--- src/rtl/pll_drp_reconfig_seq_if.sv ---
// DRP bus between the reconfiguration sequencer (master) and the PLL
// wrapper's DRP port (slave).
//   drp_sel/drp_rd/drp_wr : one-cycle access strobes (master -> slave)
//   drp_addr/drp_wdata    : 8-bit address / write data, held until drp_rdy
//   drp_rdy/drp_err       : access completion and error (slave -> master)
//   drp_rdata             : 8-bit read data, valid with drp_rdy
interface pll_drp_reconfig_seq_if;
  logic       drp_sel;
  logic       drp_rd;
  logic       drp_wr;
  logic [7:0] drp_addr;
  logic [7:0] drp_wdata;
  logic       drp_rdy;
  logic       drp_err;
  logic [7:0] drp_rdata;

  modport master (
    output drp_sel, drp_rd, drp_wr, drp_addr, drp_wdata,
    input  drp_rdy, drp_err, drp_rdata
  );

  modport slave (
    input  drp_sel, drp_rd, drp_wr, drp_addr, drp_wdata,
    output drp_rdy, drp_err, drp_rdata
  );
endinterface

--- src/rtl/pll_drp_reconfig_seq.sv ---
// PLL DRP reconfiguration sequencer.
// Applies one stored profile of {valid, addr, mask, data} entries to the PLL
// through its DRP port as masked read-modify-writes (plain writes when the
// mask is 8'hFF) while holding the PLL in reset, then releases reset and
// waits for lock with timeout and whole-sequence retry.
// Ports:
//   drp_clk, drp_rstn   : clock, asynchronous active-low reset
//   tbl_we/addr/data    : profile table write port (index = profile*ENTRIES+entry)
//   start, profile_sel  : sequence request and profile to apply
//   busy, done, err_code: status (0 OK, 1 DRP timeout, 2 drp_err, 3 lock fail,
//                         4 verify mismatch)
//   pll_rst, pll_lock   : PLL reset output, asynchronous lock input
//   locked              : synchronised lock, only while not busy
//   drp                 : DRP bus (master modport)
// Optional build macro: PLL_RECFG_VERIFY_EN adds a read-back check of every
// written entry (error code 4 on mismatch).
module pll_drp_reconfig_seq #(
  parameter int NUM_PROFILES = 4,
  parameter int ENTRIES      = 8,
  parameter int DRP_TIMEOUT  = 255,
  parameter int RST_HOLD     = 16,
  parameter int LOCK_TIMEOUT = 65535,
  parameter int MAX_RETRY    = 2,
  localparam int AW = (NUM_PROFILES * ENTRIES > 1) ? $clog2(NUM_PROFILES * ENTRIES) : 1,
  localparam int PW = (NUM_PROFILES > 1) ? $clog2(NUM_PROFILES) : 1
) (
  input  logic          drp_clk,
  input  logic          drp_rstn,
  input  logic          tbl_we,
  input  logic [AW-1:0] tbl_addr,
  input  logic [24:0]   tbl_data,
  input  logic          start,
  input  logic [PW-1:0] profile_sel,
  output logic          busy,
  output logic          done,
  output logic [2:0]    err_code,
  output logic          pll_rst,
  input  logic          pll_lock,
  output logic          locked,
  pll_drp_reconfig_seq_if.master drp
);

  localparam int NE = NUM_PROFILES * ENTRIES;
  localparam int EW = $clog2(ENTRIES + 1);
  localparam int RW = (MAX_RETRY > 0) ? $clog2(MAX_RETRY + 1) : 1;

  typedef enum logic [3:0] {
    S_IDLE, S_FETCH, S_RD_REQ, S_RD_WAIT, S_WR_REQ, S_WR_WAIT,
    S_VF_REQ, S_VF_WAIT, S_HOLD, S_LOCK_WAIT, S_DONE, S_FAIL
  } state_t;

  state_t        state;
  logic [24:0]   tbl [NE];
  logic [PW-1:0] prof;
  logic [EW-1:0] entry;
  logic [RW-1:0] retry;
  logic [31:0]   cnt;
  logic [7:0]    cur_mask;
  logic [7:0]    cur_data;
  logic          lock_meta;
  logic          lock_s;
  logic [AW-1:0] fetch_idx;
  logic [24:0]   fetch_word;
  logic [7:0]    rmw_data;

  // Profile table
  always_ff @(posedge drp_clk or negedge drp_rstn) begin
    if (!drp_rstn) begin
      for (int unsigned i = 0; i < NE; i++) tbl[AW'(i)] <= '0;
    end else if (tbl_we && (32'(tbl_addr) < 32'(NE))) begin
      tbl[tbl_addr] <= tbl_data;
    end
  end

  assign fetch_idx = AW'(32'(prof) * 32'(ENTRIES) + 32'(entry));

  always_comb begin
    fetch_word = '0;
    if (32'(fetch_idx) < 32'(NE)) fetch_word = tbl[fetch_idx];
  end

  assign rmw_data = (drp.drp_rdata & ~cur_mask) | (cur_data & cur_mask);

  // Lock synchroniser
  always_ff @(posedge drp_clk or negedge drp_rstn) begin
    if (!drp_rstn) begin
      lock_meta <= 1'b0;
      lock_s    <= 1'b0;
    end else begin
      lock_meta <= pll_lock;
      lock_s    <= lock_meta;
    end
  end

  assign locked = lock_s & ~busy;

  // Sequencer. Strobes are set on the transition into a *_REQ state so they
  // are high for exactly the REQ cycle; drp_rdy is only looked at in *_WAIT.
  always_ff @(posedge drp_clk or negedge drp_rstn) begin
    if (!drp_rstn) begin
      state         <= S_IDLE;
      prof          <= '0;
      entry         <= '0;
      retry         <= '0;
      cnt           <= '0;
      cur_mask      <= '0;
      cur_data      <= '0;
      busy          <= 1'b0;
      done          <= 1'b0;
      err_code      <= '0;
      pll_rst       <= 1'b1;
      drp.drp_sel   <= 1'b0;
      drp.drp_rd    <= 1'b0;
      drp.drp_wr    <= 1'b0;
      drp.drp_addr  <= '0;
      drp.drp_wdata <= '0;
    end else begin
      done        <= 1'b0;
      drp.drp_sel <= 1'b0;
      drp.drp_rd  <= 1'b0;
      drp.drp_wr  <= 1'b0;
      case (state)
        S_IDLE: begin
          if (start) begin
            prof     <= profile_sel;
            entry    <= '0;
            retry    <= '0;
            err_code <= '0;
            busy     <= 1'b1;
            pll_rst  <= 1'b1;
            state    <= S_FETCH;
          end
        end
        S_FETCH: begin
          if (entry == EW'(ENTRIES) || !fetch_word[24]) begin
            // HOLD counts from the last drp_rdy, two cycles back.
            cnt   <= 32'd2;
            state <= S_HOLD;
          end else begin
            drp.drp_addr <= fetch_word[23:16];
            cur_mask     <= fetch_word[15:8];
            cur_data     <= fetch_word[7:0];
            drp.drp_sel  <= 1'b1;
            if (fetch_word[15:8] == 8'hFF) begin
              drp.drp_wdata <= fetch_word[7:0];
              drp.drp_wr    <= 1'b1;
              state         <= S_WR_REQ;
            end else begin
              drp.drp_rd <= 1'b1;
              state      <= S_RD_REQ;
            end
          end
        end
        S_RD_REQ: begin
          cnt   <= '0;
          state <= S_RD_WAIT;
        end
        S_WR_REQ: begin
          cnt   <= '0;
          state <= S_WR_WAIT;
        end
        S_VF_REQ: begin
          cnt   <= '0;
          state <= S_VF_WAIT;
        end
        S_RD_WAIT, S_WR_WAIT, S_VF_WAIT: begin
          if (drp.drp_rdy) begin
            if (drp.drp_err) begin
              err_code <= 3'd2;
              done     <= 1'b1;
              state    <= S_FAIL;
            end else if (state == S_RD_WAIT) begin
              drp.drp_wdata <= rmw_data;
              drp.drp_sel   <= 1'b1;
              drp.drp_wr    <= 1'b1;
              state         <= S_WR_REQ;
`ifdef PLL_RECFG_VERIFY_EN
            end else if (state == S_WR_WAIT) begin
              drp.drp_sel <= 1'b1;
              drp.drp_rd  <= 1'b1;
              state       <= S_VF_REQ;
            end else if ((drp.drp_rdata & cur_mask) != (cur_data & cur_mask)) begin
              err_code <= 3'd4;
              done     <= 1'b1;
              state    <= S_FAIL;
`endif
            end else begin
              entry <= entry + EW'(1);
              state <= S_FETCH;
            end
          end else if (cnt == 32'(DRP_TIMEOUT - 1)) begin
            err_code <= 3'd1;
            done     <= 1'b1;
            state    <= S_FAIL;
          end else begin
            cnt <= cnt + 32'd1;
          end
        end
        S_HOLD: begin
          if (cnt + 32'd1 >= 32'(RST_HOLD)) begin
            pll_rst <= 1'b0;
            cnt     <= '0;
            state   <= S_LOCK_WAIT;
          end else begin
            cnt <= cnt + 32'd1;
          end
        end
        S_LOCK_WAIT: begin
          if (lock_s) begin
            err_code <= 3'd0;
            done     <= 1'b1;
            state    <= S_DONE;
          end else if (cnt == 32'(LOCK_TIMEOUT - 1)) begin
            pll_rst <= 1'b1;
            if (32'(retry) < 32'(MAX_RETRY)) begin
              retry <= retry + RW'(1);
              entry <= '0;
              state <= S_FETCH;
            end else begin
              err_code <= 3'd3;
              done     <= 1'b1;
              state    <= S_FAIL;
            end
          end else begin
            cnt <= cnt + 32'd1;
          end
        end
        S_DONE, S_FAIL: begin
          busy  <= 1'b0;
          state <= S_IDLE;
        end
        default: state <= S_IDLE;
      endcase
    end
  end

endmodule

--- src/flat_wrapper.sv ---
// flat-port wrapper written by rule: the top's interface ports become plain ports
module pll_drp_reconfig_seq_flat 
#(
  parameter int NUM_PROFILES = 4,
  parameter int ENTRIES      = 8,
  parameter int DRP_TIMEOUT  = 255,
  parameter int RST_HOLD     = 16,
  parameter int LOCK_TIMEOUT = 65535,
  parameter int MAX_RETRY    = 2,
  localparam int AW = (NUM_PROFILES * ENTRIES > 1) ? $clog2(NUM_PROFILES * ENTRIES) : 1,
  localparam int PW = (NUM_PROFILES > 1) ? $clog2(NUM_PROFILES) : 1
)
  (drp_clk, drp_rstn, tbl_we, tbl_addr, tbl_data, start, profile_sel, busy, done, err_code, pll_rst, pll_lock, locked, drp_drp_sel, drp_drp_rd, drp_drp_wr, drp_drp_addr, drp_drp_wdata, drp_drp_rdy, drp_drp_err, drp_drp_rdata);
  pll_drp_reconfig_seq_if drp_i ();
  input  logic drp_clk;
  input  logic drp_rstn;
  input  logic tbl_we;
  input  logic [AW-1:0] tbl_addr;
  input  logic [24:0] tbl_data;
  input  logic start;
  input  logic [PW-1:0] profile_sel;
  output logic busy;
  output logic done;
  output logic [2:0] err_code;
  output logic pll_rst;
  input  logic pll_lock;
  output logic locked;
  output wire logic [$bits(drp_i.drp_sel)-1:0] drp_drp_sel;
  output wire logic [$bits(drp_i.drp_rd)-1:0] drp_drp_rd;
  output wire logic [$bits(drp_i.drp_wr)-1:0] drp_drp_wr;
  output wire logic [$bits(drp_i.drp_addr)-1:0] drp_drp_addr;
  output wire logic [$bits(drp_i.drp_wdata)-1:0] drp_drp_wdata;
  input wire logic [$bits(drp_i.drp_rdy)-1:0] drp_drp_rdy;
  input wire logic [$bits(drp_i.drp_err)-1:0] drp_drp_err;
  input wire logic [$bits(drp_i.drp_rdata)-1:0] drp_drp_rdata;
  assign drp_drp_sel = drp_i.drp_sel;
  assign drp_drp_rd = drp_i.drp_rd;
  assign drp_drp_wr = drp_i.drp_wr;
  assign drp_drp_addr = drp_i.drp_addr;
  assign drp_drp_wdata = drp_i.drp_wdata;
  assign drp_i.drp_rdy = drp_drp_rdy;
  assign drp_i.drp_err = drp_drp_err;
  assign drp_i.drp_rdata = drp_drp_rdata;
  pll_drp_reconfig_seq #(.NUM_PROFILES(NUM_PROFILES), .ENTRIES(ENTRIES), .DRP_TIMEOUT(DRP_TIMEOUT), .RST_HOLD(RST_HOLD), .LOCK_TIMEOUT(LOCK_TIMEOUT), .MAX_RETRY(MAX_RETRY)) u_core (.drp_clk(drp_clk), .drp_rstn(drp_rstn), .tbl_we(tbl_we), .tbl_addr(tbl_addr), .tbl_data(tbl_data), .start(start), .profile_sel(profile_sel), .busy(busy), .done(done), .err_code(err_code), .pll_rst(pll_rst), .pll_lock(pll_lock), .locked(locked), .drp(drp_i));
endmodule
--- config.mk ---
export PLATFORM = ihp-sg13g2
export DESIGN_NAME = pll_drp_reconfig_seq_flat
export DESIGN_NICKNAME = d
export VERILOG_FILES = /design/src/rtl/pll_drp_reconfig_seq_if.sv /design/src/rtl/pll_drp_reconfig_seq.sv /design/src/flat_wrapper.sv
export SDC_FILE = /design/constraint.sdc
export NUM_CORES = 1
export LEC_CHECK = 0
export BUFFER_PORTS_ARGS = -buffer_cell sg13g2_buf_4
export CORE_MARGIN = 17
export CORE_UTILIZATION = 35
export CTS_CLUSTER_DIAMETER = 60
export DETAILED_ROUTE_END_ITERATION = 8
export PLACE_DENSITY = 0.54
export SLEW_MARGIN = 0
export SYNTH_ARGS = -nofsm -noshare
export SYNTH_HDL_FRONTEND = slang
export SYNTH_SLANG_ARGS = --single-unit
--- constraint.sdc ---
create_clock -name drp_clk -period 5.9 [get_ports drp_clk]
set_clock_uncertainty 0.15 [all_clocks]
set_input_delay 0.59 -clock drp_clk [delete_from_list [all_inputs] [get_ports drp_clk]]
set_output_delay 0.59 -clock drp_clk [all_outputs]
set_load 0.02 [all_outputs]
==> PnR_summary.wiki, run 1 <==
{| class="wikitable"
! Metric !! Value
|-
| Area share of the largest cell type after synthesis || 0.557
|-
| Library cell with the largest summed area after synthesis || dfrbpq_1
|-
| Final Max Slew Viols || 0
|-
| Overall global routing resource usage || 0.0847
|-
| Post-route setup TNS || 0 ns
|-
| Sum of net half-perimeters after detailed placement || around 120,000 um
|-
| RSZ-0062 raised after global routing || false
|-
| Routed WL per cell || around 50 um
|-
| DRC errors left || 0
|-
| Reg2reg end || u_core.drp.drp_addr[6]
|-
| Final weighted congestion in routability-driven placement || roughly 0.45
|-
| Worst Hold End || u_core.lock_s
|-
| Gate count after technology mapping || slightly above 3k
|-
| Tap cell count || 0
|-
| Area overhead of the layout relative to synthesis || 11.5%
|-
| CP Launch Type || register
|-
| Inserted Diodes || 0
|-
| Setup fix buffers added after clock tree synthesis || 0
|-
| Slew at the pin closest to its max-slew limit || ~1.6 ns
|-
| Via count || 26.1k
|-
| Lkg Pwr || a little over 9000 nW
|-
| Register Area || 0.0434 mm^2
|-
| Die X-Extent || a little over 500 um
|-
| Vias in the first global route || between 20k and 30k
|-
| CTS tree || done
|-
| Arrival time reported for the critical path endpoint || about 3.7 ns
|-
| Die Ht || between 500 and 600 um
|-
| Max Fclk || 278 MHz
|-
| CTS Root Buffer Type || buf_16
|-
| Kind of end point of the critical path || register
|-
| Iter 0 DRT Violations || ~1.4k
|-
| Remaining antenna violation count || 0
|-
| Hold bufs inserted after CTS || 0
|-
| Final cell utilization of the core || 0.393
|-
| Maximum number of pins on one net before global-route repair || 17
|-
| Hold Vio Cnt, Final || 0
|-
| # setup viols final || 0
|-
| Initial antenna violation count || 1
|-
| Max clock buf depth || 4
|-
| Number of sinks driven by the clock tree || just under 900
|-
| Syn_area_per_cell || 25.7 um^2
|-
| I/O pin total || 73
|-
| Warnings from Yosys || 1
|-
| Violations in the final reports || fanout limit
|-
| Top library cells by usage in the layout, fill and taps aside || 903 x mux2_1, 886 x dfrbpq_1, 480 x buf_1, 205 x mux4_1, 179 x buf_16
|-
| Count of nets after finishing || approximately 3.4k
|-
| Post-layout min period || 3.60 ns
|-
| Initial standard-cell utilization of the core || 0.353
|-
| CTS-repair resized insts || 0
|-
| Period utilisation layout || 0.611
|-
| Max VDD drop || ~3000 uV
|-
| Leading cell type in the layout, fill and taps excluded || mux2_1
|-
| Cell types with the largest area share after synthesis || dfrbpq_1 56%, mux2_1 21%, mux4_1 10%
|-
| # Max-Cap Violations || 0
|-
| Clock transition at the register clock pins on the worst setup and hold paths after CTS || 0.02 ns
|-
| Most instantiated flip-flop cell in the synthesis netlist || dfrbpq_1
|-
| Netlist area before placement || ~0.08 mm^2
|-
| Avg Vias per Cell || 7.61
|-
| Worst Setup Path Type || register to register
|-
| Wirelength, routed || approximately 170,000 um
|-
| Insertion delay to the later sink of the worst-skew pair || just over 0.4 ns
|-
| PwrDens || approximately 230 mW/mm^2
|-
| Synth cell types || between 40 and 50
|-
| Area of the multi-input gates || between 0.03 and 0.04 mm^2
|-
| Number of detailed-routing iterations run before antenna repair || 5
|-
| Sequential cell area fraction in the yosys report || 0.557
|-
| Clock buffer count from CTS || 170
|-
| CTS H-tree depth || 5
|-
| Max-slew headroom at the worst pin || 0.366
|-
| Number of cell rows || 124
|-
| CORE AREA || 0.221 mm^2
|-
| Hold path start || u_core.lock_meta
|-
| Post-route total power || roughly 0.020 W
|-
| Worst setup slack for register-to-register paths || ~2.3 ns
|-
| Flip-flop and latch count after synthesis || a little under 900
|-
| Reg2Reg Launch Point || u_core.entry[0]
|-
| Post-synth net total || slightly above 3k
|-
| Path type of the worst min-delay path || register to register
|-
| Floorplan die area || 0.256 mm^2
|-
| Share of post-route cells with drive strength above 1 || 0.0859
|-
| First-pass GRT wire length || approximately 250,000 um
|-
| Gr ovfl total || 0
|-
| Fillcell total || roughly 13k
|-
| Run status || finished, violations left
|-
| Highest fanout seen on the critical path || 8
|-
| Pins over their fanout limit || 1
|-
| Length in cells of the worst reg-to-reg path || 13
|-
| Worst endpoint required time || 6.03 ns
|-
| IO buf count || 71
|-
| Number of instances on the worst hold path || 0
|}
==> where the power goes <==
group          internal [W]  switching (W)  total, W
Sequential          0.00972       0.000464    0.0102
Combinational       0.00186        0.00148   0.00333
Clock               0.00455        0.00205   0.00661
Total                0.0161        0.00399    0.0201
==> sequential cells by signal (all words and copies together), names as in the netlist, 2 cells and up <==
register              count
u_core.err_code           2
u_core.cur_mask           8
u_core.entry              4
u_core.state              4
u_core.prof               2
u_core.cnt               32
u_core.drp.drp_wdata      8
u_core.cur_data           8
u_core.drp.drp_addr       8
u_core.retry              2
u_core.tbl              800
==> cells in the mapped netlist, types with 6 or more instances <==
cell type	instances
buf_16	7
and2_1	36
nand2b_1	40
a221oi_1	12
o21ai_1	93
buf_4	38
nand2_1	82
nand4_1	34
nand3_1	33
a22oi_1	13
nand3b_1	14
nor3_1	27
buf_2	67
a21oi_1	65
and4_1	8
mux2_1	903
inv_1	21
nor2b_1	12
nor3_2	6
or2_1	20
or3_1	11
buf_1	221
buf_8	43
dfrbpq_1	886
nor4_1	13
a21o_1	21
mux4_1	205
nor2_1	78
==> worst max-delay path, stage by stage (launching register included) <==
cell      delay [ns]
dfrbpq_1        0.23
buf_1           0.19
buf_1           0.18
buf_1           0.22
buf_1           0.21
buf_1           0.26
buf_1           0.23
buf_1           0.29
buf_1           0.37
buf_1           0.38
mux4_1          0.32
mux4_1          0.20
mux2_1          0.13
mux2_1          0.12
==> metrics by stage <==
stage | area, um^2 | hold slack (ns) | cells | setup slack (ns)
after floorplan | 78000 | 0.0336 | 3037 | 3.98
after global placement | 78400 | 0.0406 | 3216 | 2.43
after detailed placement | 78400 | 0.0456 | 3216 | 2.34
after CTS | 86900 | 0.0345 | 3433 | 2.31
after global routing | 86900 | 0.0240 | 3433 | 2.09
final | 86900 | 0.0496 | 3433 | 2.30
==> cell families after synthesis <==
logic type                synth area share
other                            0.0000931
muxes                                0.311
and+or+nand+nor                     0.0512
AOI/OAI and AO/OA                   0.0260
buffers and inverters               0.0541
xor gates and xnor gates          0.000931
DFF                                  0.557
==> per-layer routing <==
metal   wire [um]  vias to the layer above  GRT usage
Metal2      85600                    13000      0.194
Metal5        119                        -   0.000144
Metal4       2740                        8   0.000985
Metal3      82000                      437      0.148
Metal1          -                    12700          -
==> area by class of cell <==
type	count	area share
Clock buffer	189	0.0961
Clock inverter	28	0.00196
Inverter	22	0.00140
Multi-Input combinational cell	1752	0.349
Sequential cell	886	0.499
Tie cell	1	0.0000835
Timing Repair Buffer	555	0.0523
==> how the worst max path moves through the flow <==
stage | from | end | slack, ns | cells past startpoint
after floorplan | u_core.cnt[10] | u_core.pll_rst | 3.98 | 13
after global routing | u_core.entry[0] | u_core.drp.drp_addr[6] | 2.09 | 13
after detailed placement | u_core.entry[0] | u_core.drp.drp_addr[6] | 2.34 | 13
after global placement | u_core.entry[0] | u_core.drp.drp_addr[4] | 2.43 | 13
after CTS | u_core.entry[0] | u_core.drp.drp_addr[6] | 2.31 | 13
final | u_core.entry[0] | u_core.drp.drp_addr[6] | 2.30 | 13
Power figures use the tool's default switching activity.
==> run 2: changes to the inputs <==
Settings changed: PLACE_DENSITY 0.54 to 0.56.
Clock period 5.9 ns to 3.3 ns, I/O delays scaled along.
==> run 2 against run 1 <==
  * The flow still finishes with violations (fanout limit)
  * Critical path depth shrank 4
  * Global-route usage shrank 0.25 points
  * Final cell count grew 2.0%
  * Die area is the same
  * Clock power grew 77%
  * Sequential power grew 78%
  * Hold slack gained 0.0054 ns
  * Power grew 78%
  * Critical endpoint is now u_core.drp.drp_wdata[7]
  * Largest power group unchanged
==> PnR_summary.wiki, run 2 (same netlist as run 1, synthesis figures left out) <==
{| class="wikitable"
! Metric !! Value
|-
| CORE AREA || between 0.2 and 0.25 mm^2
|-
| Slowest-stage cell, CP || xor2_1
|-
| Leading cell type in the layout, fill and taps excluded || mux2_1
|-
| Final Max Slew Viols || 0
|-
| Initial antenna violation count || 0
|-
| Lkg Pwr || between 9000 and 10,000 nW
|-
| Inserted Diodes || 0
|-
| # Max-Cap Violations || 0
|-
| Number of cell rows || approximately 120
|-
| Iter 0 DRT Violations || between 1k and 1.5k
|-
| Kind of end point of the critical path || register
|-
| Area overhead of the layout relative to synthesis || 12.8%
|-
| Number of detailed-routing iterations run before antenna repair || 5
|-
| Hold Vio Cnt, Final || 0
|-
| Max Fclk || between 300 and 400 MHz
|-
| Crit path buf inv count || 3
|-
| Worst endpoint required time || 3.41 ns
|-
| Finished Layout Cells || roughly 3.5k
|-
| CTS tree || done
|-
| Share of post-route cells with drive strength above 1 || 0.106
|-
| Violations in the final reports || fanout limit
|-
| CP Launch Type || register
|-
| First-pass GRT wire length || 238,000 um
|-
| CTS-repair resized insts || 0
|-
| Arrival time reported for the critical path endpoint || a little under 3 ns
|-
| Floorplan die area || roughly 0.26 mm^2
|-
| Avg Vias per Cell || about 7.3
|-
| IO buf count || slightly above 70
|-
| Max VDD drop || just under 6000 uV
|-
| Total length of routed Metal4 wires || around 1500 um
|-
| Gr ovfl total || 0
|-
| Path type of the worst min-delay path || register to register
|-
| Critical path startpoint || u_core.entry[3]
|-
| Period utilisation layout || 0.842
|-
| Cell count after placement || approximately 3.3k
|-
| DRC errors left || 0
|-
| Gate family responsible for the most delay along the worst path || buffers and inverters
|-
| Post-route setup TNS || 0 ns
|-
| Insertion delay to the later sink of the worst-skew pair || a little over 0.4 ns
|-
| Highest fanout seen on the critical path || 8
|-
| Post-layout min period || 2.78 ns
|-
| # setup viols final || 0
|-
| Largest register FFs || 800
|-
| Remaining antenna violation count || 0
|-
| Final weighted congestion in routability-driven placement || 0.447
|-
| Most flop-heavy register || u_core.tbl
|-
| Worst Setup Path Type || register to register
|-
| Die Ht || approximately 510 um
|-
| CTS H-tree depth || 5
|-
| Tap cell count || 0
|-
| Maximum number of pins on one net before global-route repair || 17
|-
| Max clock buf depth || 4
|-
| Clock transition at the register clock pins on the worst setup and hold paths after CTS || around 0.020 ns
|-
| Largest stage delay on the critical path || approximately 0.55 ns
|-
| PwrDens || between 400 and 500 mW/mm^2
|-
| RSZ-0062 raised after global routing || false
|-
| Vias in the first global route || roughly 28k
|-
| Tightest hold margin || between 0.05 and 0.06 ns
|-
| Sum of net half-perimeters after detailed placement || about 120,000 um
|-
| Top library cells by usage in the layout, fill and taps aside || 903 x mux2_1, 886 x dfrbpq_1, 450 x buf_1, 205 x mux4_1, 179 x buf_16
|-
| Initial standard-cell utilization of the core || 0.353
|-
| I/O pin total || 73
|-
| Die X-Extent || between 500 and 600 um
|-
| Overall global routing resource usage || 0.0822
|-
| Clock buffer count from CTS || ~170
|-
| CTS Root Buffer Type || buf_16
|-
| Wirelength, routed || 166,000 um
|-
| Count of nets after finishing || 3,513
|-
| Max-slew headroom at the worst pin || 0.543
|-
| Metal2 Wirelength || around 83,000 um
|-
| Pins over their fanout limit || 1
|-
| Slew at the pin closest to its max-slew limit || between 1 and 1.5 ns
|-
| Routed wl Metal3 || slightly above 80,000 um
|-
| Cells along the critical path || buf_1 -> xor2_1 -> buf_2 -> and3_1 -> a21o_1 -> nand4_1 -> buf_1 -> o21ai_1 -> nand4_1
|-
| Routed WL per cell || around 47 um
|-
| Number of sinks driven by the clock tree || 886
|-
| Reg2Reg Launch Point || u_core.entry[3]
|-
| Top Registers || u_core.tbl: 800 flops, u_core.cnt: 32 flops
|-
| Run status || finished, violations left
|-
| Hold path start || u_core.lock_meta
|-
| Via count || approximately 26k
|}
-- run 2: changes by cell type in the layout (fill, tap and decap cells not counted), moves of 9 or more --
cell and delta:
buf_4 +14, inv_1 -9, buf_1 -30, buf_2 +61, dlygate4sd3_1 +31
-- run 2: layout make-up --
| cell class | instances | area [um^2] |
|---|---|---|
| Inverter | 22 | 122 |
| Tie cell | 1 | 7.26 |
| Sequential cell | 886 | 43400 |
| Multi-Input combinational cell | 1752 | 30300 |
| Timing Repair Buffer | 635 | 5690 |
| Clock buffer | 184 | 8240 |
| Fill cell | 12600 | 133000 |
| Clock inverter | 20 | 129 |
-- run 2: stage by stage --
step	cell area [um^2]	util	setup slack [ns]	power, W
global placement	79000	0.358	0.555	0.0243
global route	87900	0.398	0.322	0.0369
floorplan	78000	-	1.38	0.0228
finish	87900	0.398	0.522	0.0358
detailed placement	79000	0.358	0.526	0.0243
CTS	87900	0.398	0.529	0.0359
-- run 2: path summary, 6_finish.rpt --
check | end | slack, ns | cells past startpoint
min in group asynchronous | u_core.tbl[424] | 0.39 | 2
max reg2reg | u_core.drp.drp_wdata[7] | 0.52 | 9
min reg2reg | u_core.lock_s | 0.05 | 0
min | u_core.lock_s | 0.05 | 0
max in group asynchronous | u_core.tbl[669] | 1.49 | 7
max | u_core.drp.drp_wdata[7] | 0.52 | 9
-- run 2: report_power, final --
group | total (W) | switching [W] | internal (W)
logic | 0.00597 | 0.00260 | 0.00337
clock network | 0.0117 | 0.00363 | 0.00802
registers | 0.0182 | 0.000800 | 0.0174
total | 0.0358 | 0.00703 | 0.0288
-- run 2: timing repair --
item	CTS	global route
setup buffers	0	0
hold endpoints to repair	119	0
hold buffers	31	0
-- run 2: routing by layer --
| metal | part of all wire | up-vias | GRT usage |
|---|---|---|---|
| Metal3 | 0.49 | 222 | 0.146 |
| Metal1 | - | 12800 | - |
| Metal2 | 0.50 | 12500 | 0.186 |
| Metal5 | 0.000072 | - | 0 |
| Metal4 | 0.0090 | 3 | 0.000597 |
